File: src/rtl/mem_port_arbiter_pkg.sv
// Shared types for the fetch/data single-port memory arbiter.
package mem_port_arbiter_pkg;

    typedef enum logic [1:0] {
        IDLE = 2'd0,
        REQ  = 2'd1,
        WAIT = 2'd2,
        RESP = 2'd3
    } mem_arb_state_t;

    typedef enum logic {
        OWN_IF = 1'b0,
        OWN_D  = 1'b1
    } mem_owner_t;

endpackage

File: src/rtl/mem_port_arbiter_timeout.sv
// Cycle counter for the REQ/WAIT phases; expired flags the last allowed cycle.
module mem_timeout_counter #(
    parameter int TIMEOUT = 255
) (
    input  logic clk,
    input  logic rst,
    input  logic clear,
    input  logic enable,
    output logic expired
);
    localparam int CW = $clog2(TIMEOUT + 1);
    localparam logic [CW-1:0] LAST = CW'(TIMEOUT - 1);

    logic [CW-1:0] count;

    // Saturates at LAST so a long stay after abort cannot wrap back to "alive".
    always_ff @(posedge clk or posedge rst) begin
        if (rst)
            count <= '0;
        else if (clear)
            count <= '0;
        else if (enable && !expired)
            count <= count + 1'b1;
    end

    assign expired = (count >= LAST);

endmodule

File: src/rtl/mem_port_arbiter.sv
// Arbitrates instruction fetch and data accesses onto one memory port,
// one outstanding transaction, data has fixed priority, sticky timeout error.
module mem_port_arbiter
    import mem_port_arbiter_pkg::*;
#(
    parameter int WIDTH   = 32,
    parameter int TIMEOUT = 255
) (
    input  logic             i_clk,
    input  logic             i_reset,
    input  logic             i_if_req,
    input  logic [WIDTH-1:0] i_if_addr,
    output logic [WIDTH-1:0] o_if_rdata,
    output logic             o_if_valid,
    input  logic             i_d_req,
    input  logic             i_d_we,
    input  logic [WIDTH-1:0] i_d_addr,
    input  logic [WIDTH-1:0] i_d_wdata,
    input  logic [3:0]       i_d_byteen,
    output logic [WIDTH-1:0] o_d_rdata,
    output logic             o_d_valid,
    output logic             o_stall,
    output logic             o_error,
    output logic             o_mem_req,
    output logic             o_mem_we,
    output logic [WIDTH-1:0] o_mem_addr,
    output logic [WIDTH-1:0] o_mem_wdata,
    output logic [3:0]       o_mem_byteen,
    input  logic             i_mem_gnt,
    input  logic             i_mem_rvalid,
    input  logic [WIDTH-1:0] i_mem_rdata
);
    mem_arb_state_t   state, state_nxt;
    mem_owner_t       owner;
    logic             cmd_we;
    logic [WIDTH-1:0] cmd_addr, cmd_wdata;
    logic [3:0]       cmd_byteen;
    logic             take_d, take_if, cnt_clear, cnt_en, expired;
    logic             abort, finish;
    logic [WIDTH-1:0] finish_data;

    mem_timeout_counter #(.TIMEOUT(TIMEOUT)) u_timeout (
        .clk     (i_clk),
        .rst     (i_reset),
        .clear   (cnt_clear),
        .enable  (cnt_en),
        .expired (expired)
    );

    // A grant on the last allowed cycle cannot complete in time, so expiry wins in REQ;
    // a response on the last allowed cycle still completes normally in WAIT.
    always_comb begin
        state_nxt   = state;
        take_d      = 1'b0;
        take_if     = 1'b0;
        cnt_clear   = 1'b0;
        cnt_en      = 1'b0;
        abort       = 1'b0;
        finish      = 1'b0;
        finish_data = '0;
        case (state)
            IDLE: begin
                if (i_d_req) begin
                    take_d    = 1'b1;
                    cnt_clear = 1'b1;
                    state_nxt = REQ;
                end else if (i_if_req) begin
                    take_if   = 1'b1;
                    cnt_clear = 1'b1;
                    state_nxt = REQ;
                end
            end
            REQ: begin
                cnt_en = 1'b1;
                if (expired) begin
                    abort     = 1'b1;
                    finish    = 1'b1;
                    state_nxt = RESP;
                end else if (i_mem_gnt) begin
                    state_nxt = WAIT;
                end
            end
            WAIT: begin
                cnt_en = 1'b1;
                if (i_mem_rvalid) begin
                    finish      = 1'b1;
                    finish_data = cmd_we ? '0 : i_mem_rdata;
                    state_nxt   = RESP;
                end else if (expired) begin
                    abort     = 1'b1;
                    finish    = 1'b1;
                    state_nxt = RESP;
                end
            end
            RESP:    state_nxt = IDLE;
            default: state_nxt = IDLE;
        endcase
    end

    always_ff @(posedge i_clk or posedge i_reset) begin
        if (i_reset) begin
            state      <= IDLE;
            owner      <= OWN_IF;
            cmd_we     <= 1'b0;
            cmd_addr   <= '0;
            cmd_wdata  <= '0;
            cmd_byteen <= '0;
            o_if_valid <= 1'b0;
            o_d_valid  <= 1'b0;
            o_if_rdata <= '0;
            o_d_rdata  <= '0;
            o_error    <= 1'b0;
        end else begin
            state      <= state_nxt;
            o_if_valid <= 1'b0;
            o_d_valid  <= 1'b0;
            if (take_d) begin
                owner      <= OWN_D;
                cmd_we     <= i_d_we;
                cmd_addr   <= i_d_addr;
                cmd_wdata  <= i_d_wdata;
                cmd_byteen <= i_d_byteen;
            end else if (take_if) begin
                owner      <= OWN_IF;
                cmd_we     <= 1'b0;
                cmd_addr   <= i_if_addr;
                cmd_wdata  <= '0;
                cmd_byteen <= '0;
            end
            if (abort)
                o_error <= 1'b1;
            if (finish) begin
                if (owner == OWN_D) begin
                    o_d_valid <= 1'b1;
                    o_d_rdata <= finish_data;
                end else begin
                    o_if_valid <= 1'b1;
                    o_if_rdata <= finish_data;
                end
            end
        end
    end

    assign o_mem_req    = (state == REQ);
    assign o_mem_we     = o_mem_req & cmd_we;
    assign o_mem_addr   = o_mem_req ? cmd_addr   : '0;
    assign o_mem_wdata  = o_mem_req ? cmd_wdata  : '0;
    assign o_mem_byteen = o_mem_req ? cmd_byteen : '0;

    assign o_stall = (i_if_req && !o_if_valid) || (i_d_req && !o_d_valid);

endmodule

File: config.mk
export PLATFORM = ihp-sg13g2
export DESIGN_NAME = mem_port_arbiter
export DESIGN_NICKNAME = d
export VERILOG_FILES = /design/src/rtl/mem_port_arbiter_pkg.sv /design/src/rtl/mem_port_arbiter_timeout.sv /design/src/rtl/mem_port_arbiter.sv
export SDC_FILE = /design/constraint.sdc
export NUM_CORES = 1
export LEC_CHECK = 0
export BUFFER_PORTS_ARGS = -buffer_cell sg13g2_buf_4
export CORE_MARGIN = 20
export CORE_UTILIZATION = 45
export CTS_BUF_LIST = sg13g2_buf_16
export DETAILED_ROUTE_END_ITERATION = 16
export HOLD_SLACK_MARGIN = 0.15
export PLACE_DENSITY = 0.78
export SYNTH_ARGS = -nofsm -noshare
export SYNTH_HDL_FRONTEND = slang
export SYNTH_SLANG_ARGS = --single-unit
export TNS_END_PERCENT = 50
File: constraint.sdc
create_clock -name i_clk -period 2.8 [get_ports i_clk]
set_clock_uncertainty 0.05 [all_clocks]
set_input_delay 0.14 -clock i_clk [delete_from_list [all_inputs] [get_ports i_clk]]
set_output_delay 0.14 -clock i_clk [all_outputs]
set_load 0.005 [all_outputs]
==> key figures, run 1 <==
Synthesis
  – Top-count cell post-synth: dfrbpq_1
  – Post-synth top cells: dfrbpq_1 (147), and2_1 (108), o21ai_1 (70)
  – Mapped cell area: 12100 um^2
  – Yosys warns: 1
  – Syn Area/Cell: 19.5 um^2
  – Synth cell types: 25
  – #FFs+latches synth: 147
  – Largest cells by area after synthesis: dfrbpq_1 (59%), mux2_1 (10%), and2_1 (8.1%)
  – Seq/Total Area, Yosys: 59.4%
  – Mapped Nets: 761
  – Share of Yosys cell area claimed by the top area cell type: 59.4%
  – Yosys top cell by area: dfrbpq_1
  – Top FF cell, synth: dfrbpq_1
  – Post-Syn Instances: 622

Worst setup path
  – Crit path max fanout: 8
  – Crit start category: register
  – Nature of the critical path endpoint: register
  – Flop-to-flop setup slack: 0.79 ns
  – Required @ worst endpoint: 2.90 ns
  – R2R depth: 8
  – Arr. time, crit path: 2.12 ns
  – Critical Setup Path Class: register to register
  – R2R Path End: cmd_addr[27]
  – Critical R2R Launch: state[1]

Finish
  – Post-Layout Cell Count: 1132
  – Core Util, Final: 79.7%
  – Antenna diodes: 0
  – Layout fillers: 815
  – Area grow syn2layout: 70.8%
  – Share of cells above drive strength 1: 29.2%
  – Final net count: 1260

Detailed routing
  – Total number of vias: 6468
  – Routed Antenna Nets: 0
  – Wirelength per Cell: 32.2 um
  – DRC viols: 0
  – Drt total wl: 36400 um
  – Via density: 5.71
  – DRT iter0 DRCs: 380
  – Pre-antenna DRT Iters: 4

Die
  – Starting Density: 46.7%
  – IO Count: 277
  – TAP cells: 0
  – Row count: 42
  – CORE AREA: 26000 um^2
  – Die width: 204 um
  – Die ar.: 41700 um^2
  – Die H: 204 um

Clocking
  – Resized Gates After CTS: 0
  – CTS Buf Count: 49
  – Latest clock arrival within the worst-skew pair: 0.28 ns
  – Post-CTS Setup Inserts: 0
  – # H-tree levels: 5
  – CTS root buffer: buf_16
  – Clock sink total: 147
  – Max Root-Sink Buffers: 3
  – Reg clk slew, reported paths: 0.02 ns
  – CTS tree: done

Timing
  – Worst Hold Margin: 0.181 ns
  – Max-fanout violation count: 1
  – Slew HR: 85.1%
  – Fin crit period: 2.01 ns
  – Unrepaired setup endpoints after global routing: false
  – Fmax: 0.497 GHz
  – Crit share post-route: 71.9%
  – Final Slew Violations: 0
  – Final count of hold timing violations: 0
  – Setup TNS Final: 0 ns
  – Final setup fails: 0
  – Worst-Margin Slew: 0.373 ns

Job
  – Max capacitance violation total: 0

Place
  – Final HPWL DP: 24100 um
  – RD Place Congestion: 0.605
  – Post-Place Cells: 933
  – IO Port Bufs: 276

Global routing
  – First-pass GRT wire length: 53400 um
  – Largest net degree at the start of global routing: 17
  – Grt ovf: 0
  – Initial antenna violation count: 0
  – All-Layer GR Usage: 11.5%
  – Vias in the first global route: 6677

Pwr
  – Static leakage: 0.606 uW
  – Pwr dens: 475 nW/um^2
  – Worst vdd ir: 9.61 mV

Hold path
  – Worst min path class: input pin to async pin

Outcome
  – Status: finished, violations left
  – Failing checks: fanout limit
## metal layers
layer | share of wire (%) | routed length (um) | GRT usage [%]
Metal4 | 4.0 | 1460 | 0.592
Metal2 | 52 | 19000 | 29.5
Metal5 | 0 | 0 | 0
Metal3 | 44 | 16000 | 17.3
## flip-flops by register name (all words and copies together), names as in the netlist
register         count
cmd_addr            32
cmd_wdata           32
o_d_rdata           32
o_if_rdata          32
u_timeout.count      8
cmd_byteen           4
state                2
cmd_we               1
o_d_valid            1
o_error              1
o_if_valid           1
owner                1
## where the power goes
group	internal, uW	total (uW)	switching [uW]
clock	2540	3430	881
combinational	1290	2340	1050
sequential	3820	4080	262
## through the flow
| stage | power, uW | worst slack, ns | cell area (um^2) |
|---|---|---|---|
| 2_1_floorplan | 5070 | 1.12 | 12100 |
| 3_3_place_gp | 6080 | 1.12 | 16200 |
| 3_5_place_dp | 6130 | 1.06 | 16200 |
| 4_1_cts | 9770 | 0.912 | 20700 |
| 5_1_grt | 10200 | 0.700 | 20700 |
| 6_report | 9840 | 0.786 | 20700 |
## worst max-delay path, stage by stage (launching register included)
cell	delay, ns
dfrbpq_1	0.22
nor2_1	0.14
and2_1	0.24
buf_1	0.26
buf_1	0.19
buf_1	0.19
o21ai_1	0.11
dlygate4sd3_1	0.40
o21ai_1	0.09
## cells by family (layout without fill, tap and decap cells)
kind of cell              Yosys count  in the layout  synth area share, %
and+or+nand+nor                   202            202                 14.7
DFF                               147            147                 59.4
buffers and inverters              91            601                 6.54
AOI/OAI and AO/OA                 113            113                 9.04
xor gates and xnor gates            1              1                0.120
muxes                              68             68                 10.2
## final cells by class
type	count	area [um^2]	share of cell area, %
Timing Repair Buffer	494	6840	33.0
Inverter	45	247	1.19
Clock inverter	13	70.8	0.342
Sequential cell	147	7200	34.8
Clock buffer	49	2220	10.7
Multi-Input combinational cell	384	4130	19.9
## cells in the final DEF (no fill, tap or decap)
cell / instances
mux2_1: 68
nor3_2: 1
nor2b_1: 3
inv_2: 1
buf_4: 276
buf_16: 49
xor2_1: 1
o21ai_1: 70
nand3b_1: 1
nand2b_1: 35
nand2_1: 33
nor3_1: 3
and3_2: 1
nand4_1: 1
nor2_1: 9
a22oi_1: 38
and4_1: 2
buf_2: 3
and2_1: 108
buf_1: 78
inv_1: 57
a21oi_1: 4
nand3_1: 5
dlygate4sd3_1: 137
a21o_1: 1
dfrbpq_1: 147
## worst max path at each step
stage                                   from             end  depth (start not counted)
after floorplan                      i_reset     cmd_addr[0]                          1
after global placement    u_timeout.count[6]  o_if_rdata[22]                          6
after detailed placement  u_timeout.count[6]  o_if_rdata[14]                          6
after CTS                           state[1]    cmd_addr[23]                          8
after global routing                state[1]    cmd_addr[27]                          8
final                               state[1]    cmd_addr[27]                          8
## repair_timing
action | CTS | global route
endpoints found under the setup margin | 0 | 0
endpoints found under the hold margin | 136 | 0
hold buffers | 137 | 0
Note: power is estimated with default switching activity, not from simulation.
==> run 2: changes to the inputs <==
Settings changed: CORE_UTILIZATION 45 to 48, PLACE_DENSITY 0.78 to 0.79.
Clock period 2.8 ns to 1.9 ns, I/O delays scaled along.
==> run 2 against run 1 <==
Net effect: the flow still finishes with violations (fanout limit); clock power rose by 49%; design area rose by 0.41%; power rose by 49%; utilization rose by 5.0 points; global-route usage rose by 1.4 points; sequential power rose by 48%; combinational power rose by 50%; sequential cell count did not move; sequential share of layout area fell by 0.14 points; worst hold slack improved by 0.042 ns.
==> key figures, run 2 (synthesis results as in run 1) <==
Outcome
  – Status: finished, violations left (unchanged)
  – Failing checks: fanout limit (unchanged)

Die
  – IO Count: 277 (unchanged)
  – Die ar.: 39600 um^2 (was 41700 um^2)
  – Starting Density: 49.4% (was 46.7%)
  – Row count: 41 (was 42)
  – CORE AREA: 24500 um^2 (was 26000 um^2)
  – TAP cells: 0 (unchanged)
  – Die H: 199 um (was 204 um)
  – Die width: 199 um (was 204 um)

Clocking
  – # H-tree levels: 5 (unchanged)
  – Clock sink total: 147 (unchanged)
  – CTS root buffer: buf_16 (unchanged)
  – CTS tree: done (unchanged)
  – CTS Buf Count: 49 (unchanged)
  – Latest clock arrival within the worst-skew pair: 0.28 ns (about the same)
  – Max Root-Sink Buffers: 3 (unchanged)
  – Post-CTS Setup Inserts: 0 (unchanged)
  – Reg clk slew, reported paths: 0.02 ns (about the same)

Worst setup path
  – CP Cell Sequence: nor2_1, and2_1, buf_1, buf_2, o21ai_1, dlygate4sd3_1, o21ai_1 (was nor2_1, and2_1, buf_1, buf_1, buf_1, o21ai_1, dlygate4sd3_1, o21ai_1)
  – Delay of the slowest critical-path stage: 0.42 ns (was 0.40 ns)
  – Slowest stage cell on the critical path: dlygate4sd3_1 (unchanged)
  – Crit start category: register (unchanged)
  – R2R depth: 7 (was 8)
  – Crit path max fanout: 8 (unchanged)
  – Critical R2R Launch: state[1] (unchanged)
  – Arr. time, crit path: 1.87 ns (was 2.12 ns)
  – Flop-to-flop setup slack: 0.12 ns (was 0.79 ns)
  – Nature of the critical path endpoint: register (unchanged)
  – CP startpoint: state[1] (unchanged)
  – Critical Setup Path Class: register to register (unchanged)
  – Required @ worst endpoint: 1.99 ns (was 2.90 ns)
  – CP most frequent cell: o21ai_1 (was buf_1)

Global routing
  – Vias in the first global route: 7060 (was 6677)
  – First-pass GRT wire length: 56700 um (was 53400 um)
  – All-Layer GR Usage: 12.9% (was 11.5%)
  – Grt ovf: 0 (unchanged)
  – Largest net degree at the start of global routing: 17 (unchanged)
  – Initial antenna violation count: 0 (unchanged)

Timing
  – Max-fanout violation count: 1 (unchanged)
  – Setup TNS Final: 0 ns (unchanged)
  – Fin crit period: 1.78 ns (was 2.01 ns)
  – Unrepaired setup endpoints after global routing: false (unchanged)
  – Worst-Margin Slew: 0.430 ns (was 0.373 ns)
  – Fmax: 0.562 GHz (was 0.497 GHz)
  – Final Slew Violations: 0 (unchanged)
  – Final count of hold timing violations: 0 (unchanged)
  – Crit share post-route: 93.7% (was 71.9%)
  – Final setup fails: 0 (unchanged)
  – Slew HR: 82.9% (was 85.1%)

Detailed routing
  – Drt total wl: 38800 um (was 36400 um)
  – Wirelength per Cell: 34.0 um (was 32.2 um)
  – Pre-antenna DRT Iters: 5 (was 4)
  – Routed Antenna Nets: 0 (unchanged)
  – DRC viols: 0 (unchanged)
  – Total number of vias: 6832 (was 6468)
  – DRT iter0 DRCs: 509 (was 380)
  – Via density: 5.98 (was 5.71)

Hold path
  – Hold Path Depth: 5
  – Worst min path class: input pin to register (was input pin to async pin)
  – Hold Path Origin: i_d_req

Place
  – Final HPWL DP: 25200 um (was 24100 um)
  – Post-Place Cells: 943 (was 933)
  – Placed Area: 16300 um^2 (was 16200 um^2)
  – RD Place Congestion: 0.608 (was 0.605)
  – IO Port Bufs: 276 (unchanged)

Finish
  – Antenna diodes: 0 (unchanged)
  – Share of cells above drive strength 1: 29.3% (was 29.2%)
  – Area grow syn2layout: 71.5% (was 70.8%)
  – Most common cell after layout, fill and taps aside: buf_4 (unchanged)
  – Most frequent cells in the layout: buf_4 (277), dfrbpq_1 (147), dlygate4sd3_1 (137), and2_1 (108), buf_1 (84) (was buf_4 (276), dfrbpq_1 (147), dlygate4sd3_1 (137), and2_1 (108), buf_1 (78))
  – Post-route design area: 20800 um^2 (was 20700 um^2)
  – Final net count: 1270 (was 1260)
  – Post-Layout Cell Count: 1142 (was 1132)

Pwr
  – Static leakage: 0.519 uW (was 0.606 uW)
  – Worst vdd ir: 7.53 mV (was 9.61 mV)
  – Pwr dens: 705 nW/um^2 (was 475 nW/um^2)

Job
  – Max capacitance violation total: 0 (unchanged)
==> run 2: changes by cell type in the layout (fill, tap and decap cells not counted) <==
| cell | previous run | this run |
|---|---|---|
| buf_4 | 276 | 277 |
| buf_1 | 78 | 84 |
| buf_2 | 3 | 6 |
==> run 2: power by group <==
part           switching, uW  internal [uW]
Sequential               425           5620
Clock                   1340           3750
Combinational           1580           1930
==> run 2: what timing repair did <==
item                       in CTS  in global routing
setup endpoints to repair       0                  2
gates resized for setup         0                  1
hold buffers                  137                  0
hold endpoints to repair      137                  0
==> run 2: metrics by stage <==
step	utilization [%]	worst slack [ns]	hold slack [ns]	total power [uW]
2_1_floorplan	-	0.268	0.156	7470
3_3_place_gp	66.2	0.477	0.220	8970
3_5_place_dp	66.2	0.411	0.224	9100
4_1_cts	84.7	0.154	0.216	14500
5_1_grt	84.7	0.0318	0.254	15100
6_report	84.7	0.120	0.224	14700
==> run 2: final cells by class <==
type / count / area [um^2]
flip-flops and latches: 147 / 7200
repair buffers: 504 / 6920
multi-input cells: 384 / 4130
fillers: 685 / 3760
clock buffers: 49 / 2220
inverters: 45 / 247
clock inverters: 13 / 70.8
==> run 2: critical path: cells and delay by family (launching register included) <==
| family | cells | cell delay, ns |
|---|---|---|
| buffers and inverters | 3 | 0.77 |
| and+or+nand+nor | 2 | 0.38 |
| AOI/OAI and AO/OA | 2 | 0.23 |
| DFF | 1 | 0.22 |
==> run 2: path summary, 6_finish.rpt <==
path,to
min in group asynchronous,o_if_rdata[13]
hold / removal,state[0]
setup reg to reg,cmd_addr[14]
max in group asynchronous,cmd_wdata[26]
hold reg to reg,cmd_addr[7]
setup / recovery,cmd_addr[14]
==> run 2: layer usage <==
| layer | vias up | wire length, um | track usage (%) |
|---|---|---|---|
| Metal5 | - | 106 | 0 |
| Metal4 | 12 | 2470 | 1.36 |
| Metal3 | 324 | 16300 | 18.7 |
| Metal2 | 3279 | 19900 | 33.2 |
| Metal1 | 3217 | - | - |
